## src/rtl/serial_demux_1_to_n.sv

```systemverilog
// serial_demux_1_to_n: bit-serial deserializer with a one-word skid buffer on a valid/ready output.
module serial_demux_1_to_n #(
    parameter int N = 8,
    localparam int SW = $clog2(N)
) (
    input  logic          clk,
    input  logic          rst,
    input  logic          in_bit,
    input  logic          in_valid,
    output logic          in_ready,
    input  logic          frame_clr,
    output logic [SW-1:0] sel,
    output logic [N-1:0]  out_word,
    output logic          out_valid,
    input  logic          out_ready
);
    typedef enum logic {COLLECT, HOLD} state_t;
    state_t r_state;
    state_t w_state_nxt;
    logic [N-1:0]  r_shd;
    logic [N-1:0]  r_out_word;
    logic [SW-1:0] r_sel;
    logic          r_out_valid;
    logic          w_accept;
    logic          w_drain;
    logic          w_last;
    logic          w_complete;
    assign w_accept   = in_valid && in_ready && !frame_clr;
    assign w_drain    = r_out_valid && out_ready;
    assign w_last     = r_sel == SW'(N - 1);
    assign w_complete = w_accept && w_last;
    always_ff @(posedge clk) begin
        if (rst) r_state <= COLLECT;
        else r_state <= w_state_nxt;
    end
    always_comb begin
        w_state_nxt = r_state;
        if (r_state == COLLECT) w_state_nxt = (w_complete && r_out_valid && !out_ready) ? HOLD : COLLECT;
        else w_state_nxt = w_drain ? COLLECT : HOLD;
    end
    always_comb begin
        in_ready = (r_state == COLLECT) && !rst;
    end
    always_ff @(posedge clk) begin
        if (rst) begin
            r_shd       <= '0;
            r_sel       <= '0;
            r_out_word  <= '0;
            r_out_valid <= 1'b0;
        end else begin
            if (r_state == COLLECT && frame_clr) r_sel <= '0;
            else if (w_accept) begin
                r_shd[r_sel] <= in_bit;
                r_sel        <= w_last ? '0 : r_sel + SW'(1);
            end
            if (w_complete && (!r_out_valid || w_drain)) begin
                r_out_word  <= {in_bit, r_shd[N-2:0]};
                r_out_valid <= 1'b1;
            end else if (r_state == HOLD && w_drain) r_out_word <= r_shd;
            else if (w_drain) r_out_valid <= 1'b0;
        end
    end
    assign sel       = r_sel;
    assign out_word  = r_out_word;
    assign out_valid = r_out_valid;
endmodule

```

## config.mk

```make
export PLATFORM = ihp-sg13g2
export DESIGN_NAME = serial_demux_1_to_n
export DESIGN_NICKNAME = d
export VERILOG_FILES = /design/src/rtl/serial_demux_1_to_n.sv
export SDC_FILE = /design/constraint.sdc
export NUM_CORES = 1
export LEC_CHECK = 0
export ABC_CLOCK_PERIOD_IN_PS = 1150
export CAP_MARGIN = 20
export CORE_ASPECT_RATIO = 1.1
export CORE_MARGIN = 30
export CORE_UTILIZATION = 36
export DETAILED_ROUTE_END_ITERATION = 8
export DONT_BUFFER_PORTS = 1
export MAX_ROUTING_LAYER = Metal4
export PLACE_DENSITY_LB_ADDON = 0.25
export SETUP_SLACK_MARGIN = 0.02
export SLEW_MARGIN = 30
export SYNTH_ARGS = -nofsm -noshare
export SYNTH_HDL_FRONTEND = slang
export SYNTH_SLANG_ARGS = --single-unit
export TNS_END_PERCENT = 10
```

## constraint.sdc

```tcl
create_clock -name clk -period 1.15 [get_ports clk]
set_input_delay 0.345 -clock clk [delete_from_list [all_inputs] [get_ports clk]]
set_output_delay 0.345 -clock clk [all_outputs]
set_load 0.005 [all_outputs]
```

==> out/metrics.csv, run 1 <==
metric,value,unit
post-route-util,42.2,%
comb_power_share,2.6,%
hold_viol_final,0,
drv_fanout,0,
stdcell_count,142,
required,1220,ps
p_per_area,607,mW/mm2
worst_ep_arrival_time,1090,ps
r2r_end,r_shd[4],
start_kind,flip-flop,
io_buffers,0,
grt_pass1_wl,4990,um
multi_input_area,836,um2
crit_path_max_incr_delay,190,ps
vias_per_cell,5.30,
grt_max_degree,31,
synthTopCellsByArea,"dfrbpq_1 (52%), mux2_1 (12%), nor2b_1 (10%), o21ai_1 (3.7%), nand4_1 (3.3%)",
swShare,13.6,%
grt_pass1_vias,806,
cts.sinks,21,
r2r_slack,130,ps
power,1.36,mW
timing.final.crit_share,88.5,%
final.min_clock_period,1020,ps
drtIter0Drc,57,
setup.worst_path.class,reg -> reg,
reg2reg_depth,5,
syn_area_per_cell,18.0,um2
seq_power_share,73.1,%
drive_above_1_share,7.04,%
area_delta_synth_final,13.1,%
rsz0062_at_grt,no,
path_max_fanout,5,
yosysTopAreaCellShare,52.1,%
power.internal,1.17,mW
fmax,0.983,GHz
p_clk_share,24.3,%
clock-root-buffer,buf_4,
p_sw,0.184,mW
critical-path-top-delay-family,simple AND/OR/NAND/NOR gates,
setup_viol,0,
cts_inserted_buffers,5,
yosysTopAreaCell,dfrbpq_1,
crit_chain,"buf_1, nor2_1, nand4_1, mux2_1, nor2b_1",
final_nets,147,
end_kind,flip-flop,
max-cap-violations,0,
ys_seq_elements,21,
syn-instance-count,110,
antenna_found_initial,0,
ctsHoldBuffers,0,
ff_latch_area,0.00103,mm2
final_cell_area,0.00224,mm2
setup_ws,133,ps
die_y,138,um
cts.clk_slew.worst_paths,40,ps
netlist_area,0.00198,mm2
initial_utilization,37.3,%
slew_violations,0,
post_dp_cell_area,0.00215,mm2
dieArea,0.0180,mm2
ir_worst_vdd,1.93,mV
nFillCells,341,
worstHoldPathCells,1,
n_antenna_cell,0,
dr.pass1.iters,4,
nWellTaps,0,
finalSetupTns,0,ps
layout_common_cells,"nor2b_1 (21), dfrbpq_1 (21), tiehi (21)",
seq_area_frac_synth,52.1,%
routabilityCongestion,0.606,
hold_slack,208,ps
drc,0,
pre_cts_slack,-0.135,ps
drt-wirelength-per-cell,22.0,um
ys_warn_count,1,
r2r-start,sel[0],
cts_max_path_buffers,2,
relSlewSlack,92.5,%
cts_setup_buffers,0,
tightest_slew,188,ps
antenna_left,0,
htree_levels,2,
path_buf_inv,1,
grt_usage,3.52,%
place_hpwl,2360,um
synth.distinct_cells,21,
clock_latency,190,ps
via_count,752,
dp_cells,134,
status,finished clean,
cp_slowest_cell,nand4_1,
whs_endpoint,r_shd[0],
worst_hold_path_type,in -> reg,
wl,3120,um
worstHoldStart,rst,
die_x,131,um
cts_resized,0,
power.leakage,196,nW
final.setup_skew,1.47,ps
row_count,20,
ios,19,
core,0.00530,mm2
cts_tree,built,
grt.overflow.total,0,
## layer usage
layer | global-route usage [%] | routed length (um) | part of all wire, % | vias up
Metal1 | - | - | - | 430
Metal2 | 5.85 | 1600 | 51 | 316
Metal3 | 4.43 | 1500 | 48 | 6
Metal4 | 0 | 24 | 0.77 | 0
Metal5 | - | 0 | 0 | -
## worst max path at each step
| stage | startpoint | endpoint | slack, ps | cells past startpoint |
|---|---|---|---|---|
| after detailed placement | in_valid | r_shd[1] | -0.1 | 6 |
| after global placement | in_valid | r_shd[1] | 6 | 6 |
| after global routing | sel[0] | r_shd[4] | 30 | 5 |
| final | sel[0] | r_shd[4] | 130 | 5 |
| after floorplan | in_valid | out_word[0] | -60 | 5 |
| after CTS | sel[0] | r_shd[4] | 120 | 5 |
## flip-flops by register name, indices dropped and copies added (netlist names)
| signal | count |
|---|---|
| out_valid | 1 |
| r_shd | 8 |
| out_word | 8 |
| sel | 3 |
| r_state | 1 |
## cell usage after synthesis
| cell | n |
|---|---|
| and2_1 | 1 |
| nor2b_1 | 22 |
| a22oi_1 | 2 |
| mux2_2 | 2 |
| nand3b_1 | 1 |
| buf_4 | 1 |
| nand2b_1 | 1 |
| nand3_1 | 5 |
| nor2b_2 | 1 |
| nand2_1 | 4 |
| nand4_1 | 6 |
| buf_1 | 5 |
| tiehi | 1 |
| a221oi_1 | 1 |
| inv_1 | 6 |
| mux2_1 | 13 |
| nor2_1 | 4 |
| o21ai_1 | 8 |
| a21oi_1 | 4 |
| dfrbpq_1 | 21 |
| buf_8 | 1 |
## kinds of logic after synthesis
| group | Yosys count | share of synthesized area, % |
|---|---|---|
| flops | 21 | 52.1 |
| simple gates | 45 | 20.8 |
| buf+inv | 13 | 5.42 |
| other cells | 1 | 0.367 |
| mux | 15 | 14.0 |
| compound gates | 15 | 7.34 |
## power groups by stage
| stage | Sequential, mW | Combinational, mW | Clock [mW] |
|---|---|---|---|
| 3_5_place_dp | 1.00 | 0.0337 | 0 |
| 3_3_place_gp | 1.00 | 0.0334 | 0 |
| 6_report | 0.992 | 0.0347 | 0.330 |
| 4_1_cts | 0.992 | 0.0338 | 0.343 |
| 2_1_floorplan | 1.01 | 0.0357 | 0 |
| 5_1_grt | 0.991 | 0.0403 | 0.370 |
## layout make-up
| cell class | count | area share (%) |
|---|---|---|
| clock buffers | 5 | 3.25 |
| clock inverters | 3 | 0.731 |
| inverters | 6 | 1.46 |
| multi-input cells | 75 | 37.4 |
| flip-flops and latches | 21 | 46.0 |
| tie cells | 21 | 6.82 |
| repair buffers | 11 | 4.30 |
(Power assumes the default switching activity.)
==> run 2, diff against run 1 <==
PLACE_DENSITY = 0.61   (was not set)
PLACE_DENSITY_LB_ADDON = not set   (was 0.25)
==> out/metrics.csv, run 2 (synthesized netlist as in run 1, its figures left out) <==
metric,value,unit
status,finished clean,
via_count,762,
setup_viol,0,
cp.depth,5,
grt_max_degree,31,
clock-root-buffer,buf_4,
r2r_slack,130,ps
drt-wirelength-per-cell,22.8,um
critical-path-top-delay-family,simple AND/OR/NAND/NOR gates,
dp_cells,133,
grt_pass1_vias,817,
antenna_found_initial,0,
final.setup_skew,2.64,ps
dieArea,0.0180,mm2
cts.clk_slew.worst_paths,40,ps
grt_usage,3.63,%
stdcell_count,141,
core,0.00530,mm2
max-cap-violations,0,
initial_utilization,37.3,%
die_y,138,um
p_per_area,607,mW/mm2
r2r_end,r_shd[4],
nFillCells,340,
area_delta_synth_final,13.2,%
die_x,131,um
ir_worst_vdd,2.76,mV
ff_latch_area,0.00103,mm2
drc,0,
multi_input_area,836,um2
io_buffers,0,
cts_setup_buffers,0,
crit_end,r_shd[4],
relSlewSlack,92.4,%
end_kind,flip-flop,
r2r-start,sel[0],
layout_common_cells,"nor2b_1 (21), dfrbpq_1 (21), tiehi (21)",
required,1220,ps
grt.overflow.total,0,
rsz0062_at_grt,no,
routabilityCongestion,0.605,
cts.sinks,21,
row_count,20,
path_buf_inv,1,
final_cell_area,0.00224,mm2
ctsHoldBuffers,0,
crit_path_start,sel[0],
htree_levels,2,
ios,19,
n_antenna_cell,0,
slew_violations,0,
fmax,0.984,GHz
crit_path_max_incr_delay,180,ps
power.leakage,196,nW
worst_hold_path_type,in -> reg,
place_hpwl,2460,um
tightest_slew,190,ps
dr.pass1.iters,4,
path_max_fanout,5,
timing.final.crit_share,88.4,%
nWellTaps,0,
cts_max_path_buffers,2,
reg2reg_depth,5,
wl,3220,um
clock_latency,190,ps
vias_per_cell,5.40,
antenna_left,0,
final_nets,146,
cts_tree,built,
drv_fanout,0,
post_dp_cell_area,0.00215,mm2
start_kind,flip-flop,
setup.worst_path.class,reg -> reg,
worst_ep_arrival_time,1090,ps
drive_above_1_share,8.51,%
hold_viol_final,0,
cts_inserted_buffers,5,
cp_slowest_cell,dfrbpq_1,
cts_resized,0,
grt_pass1_wl,5050,um
final.min_clock_period,1020,ps
drtIter0Drc,16,
crit_chain,"buf_1, nor2_1, nand4_1, mux2_1, nor2b_1",
[run 2: cell types whose count changed in the layout (fill, tap and decap cells not counted)]
cell   before  now
buf_1      10    7
buf_2       0    1
buf_4       5    6
[run 2: layout make-up]
type,count,share of cell area (%)
clock inverters,3,0.730
repair buffers,10,4.38
multi-input cells,75,37.4
tie cells,21,6.81
inverters,6,1.46
clock buffers,5,3.24
flip-flops and latches,21,46.0
[run 2: power by group]
part           switching, mW  internal (mW)
clock network          0.162          0.168
registers            0.00163          0.991
logic                 0.0212         0.0151
[run 2: worst register-to-register path, stage delays in order (launching register included)]
cell	delay [ps]
dfrbpq_1	180
buf_1	110
nor2_1	180
nand4_1	180
mux2_1	160
nor2b_1	90
[run 2: stage by stage]
| step | power [mW] | utilization, % | hold slack [ps] | worst slack, ps | setup TNS, ps |
|---|---|---|---|---|---|
| floorplan | 1.04 | - | 327 | -57.1 | -400 |
| global route | 1.41 | 42.2 | 204 | 49.2 | 0 |
| CTS | 1.38 | 42.2 | 206 | 121 | 0 |
| detailed placement | 1.04 | 40.5 | 347 | 9.45 | 0 |
| global placement | 1.04 | 40.5 | 347 | 24.0 | 0 |
| finish | 1.36 | 42.2 | 210 | 133 | 0 |
[run 2: metal layers]
metal | GRT usage, % | wire (um) | vias to the layer above
Metal1 | - | - | 429
Metal2 | 6.13 | 1680 | 323
Metal3 | 4.50 | 1480 | 10
Metal4 | 0 | 52 | 0
Metal5 | - | 0 | -
[run 2: worst min path at each step]
stage	from	to	slack (ps)	depth (start not counted)
4_1_cts	rst	r_shd[0]	210	1
3_3_place_gp	r_shd[3]	r_shd[3]	350	3
6_report	rst	r_shd[5]	210	1
3_5_place_dp	r_shd[3]	r_shd[3]	350	3
2_1_floorplan	r_shd[3]	r_shd[3]	330	3
5_1_grt	rst	r_shd[0]	200	1
==> run 3, diff against run 2 <==
ABC_CLOCK_PERIOD_IN_PS = 1200   (was 1150)
CTS_CLUSTER_SIZE = 4   (was not set)
PLACE_DENSITY = 0.6   (was 0.61)
clock period = 1.2 ns   (was 1.15 ns; I/O delays follow)
==> out/metrics.csv, run 3 (synthesized netlist as in run 1, its figures left out) <==
metric,value,unit
ctsHoldBuffers,0,
cts_tree,built,
grt.overflow.total,0,
layout_common_cells,"nor2b_1 (21), dfrbpq_1 (21), tiehi (21)",
htree_levels,2,
relSlewSlack,91.3,%
ios,19,
post-route-util,41.9,%
row_count,20,
antenna_left,0,
grt_pass1_vias,790,
slew_violations,0,
final_cell_area,0.00222,mm2
worst_hold_path_type,in -> reg,
worst_ep_arrival_time,1130,ps
required,1270,ps
grt_max_degree,31,
routabilityCongestion,0.629,
final.min_clock_period,1050,ps
drtIter0Drc,15,
r2r-start,sel[0],
rsz0062_at_grt,no,
die_y,138,um
cts_resized,0,
drive_above_1_share,7.14,%
wl,3140,um
max-cap-violations,0,
tightest_slew,217,ps
hold_viol_final,0,
nWellTaps,0,
io_buffers,0,
timing.final.crit_share,87.7,%
grt_pass1_wl,4980,um
cts.sinks,21,
drt-wirelength-per-cell,22.4,um
dieArea,0.0180,mm2
cts_max_path_buffers,2,
status,finished clean,
drv_fanout,0,
power,1.30,mW
cts.clk_slew.worst_paths,40,ps
via_count,749,
p_per_area,587,mW/mm2
r2r_slack,150,ps
path_max_fanout,7,
r2r_end,out_word[0],
start_kind,flip-flop,
whs_endpoint,r_shd[4],
clock_latency,190,ps
initial_utilization,37.3,%
n_antenna_cell,0,
post_dp_cell_area,0.00213,mm2
antenna_found_initial,0,
setup.worst_path.class,reg -> reg,
crit_path_start,sel[0],
end_kind,flip-flop,
cts_setup_buffers,0,
cts_inserted_buffers,5,
reg2reg_depth,5,
place_hpwl,2430,um
dr.pass1.iters,4,
finalSetupTns,0,ps
clock-root-buffer,buf_4,
fmax,0.951,GHz
dp_cells,132,
drc,0,
die_x,131,um
area_delta_synth_final,12.4,%
grt_usage,3.49,%
worstHoldPathCells,1,
power.leakage,197,nW
stdcell_count,140,
final_nets,145,
setup_viol,0,
final.setup_skew,2.52,ps
vias_per_cell,5.35,
worstHoldStart,rst,
core,0.00530,mm2
ir_worst_vdd,2.83,mV
## run 3: worst max-delay path by stage
stage / end / cells past startpoint
2_1_floorplan: out_word[0] / 5
3_3_place_gp: r_shd[0] / 6
3_5_place_dp: r_shd[0] / 6
4_1_cts: out_word[1] / 5
5_1_grt: out_word[2] / 5
6_report: out_word[0] / 5
## run 3: per-layer routing
| layer | up-vias | global-route usage (%) | routed length, um |
|---|---|---|---|
| Metal1 | 429 | - | - |
| Metal2 | 318 | 5.83 | 1600 |
| Metal3 | 2 | 4.39 | 1530 |
| Metal4 | 0 | 0 | 8 |
| Metal5 | - | - | 0 |
## run 3: layout make-up
class / count / area [um2]
tie: 21 / 152
clock inverter: 3 / 16.3
sequential: 21 / 1030
clock buffer: 5 / 72.6
timing repair buffer: 9 / 81.6
fill: 346 / 3080
multi-input combinational: 75 / 836
inverter: 6 / 32.7
## run 3: power by group
group | internal (mW) | switching, mW
Combinational | 0.0131 | 0.0197
Clock | 0.161 | 0.158
Sequential | 0.949 | 0.00155
## run 3: metrics by stage
stage / hold WS [ps] / setup slack [ps]
global placement: 347 / 66.2
CTS: 231 / 126
floorplan: 327 / -22.1
global route: 216 / 69.5
finish: 223 / 148
detailed placement: 350 / 28.7
## run 3: critical path, cell delays in order, from the launching register on
cell and delay, ps:
dfrbpq_1 190, nor2b_2 150, nand4_1 170, a22oi_1 150, buf_8 120, mux2_1 150
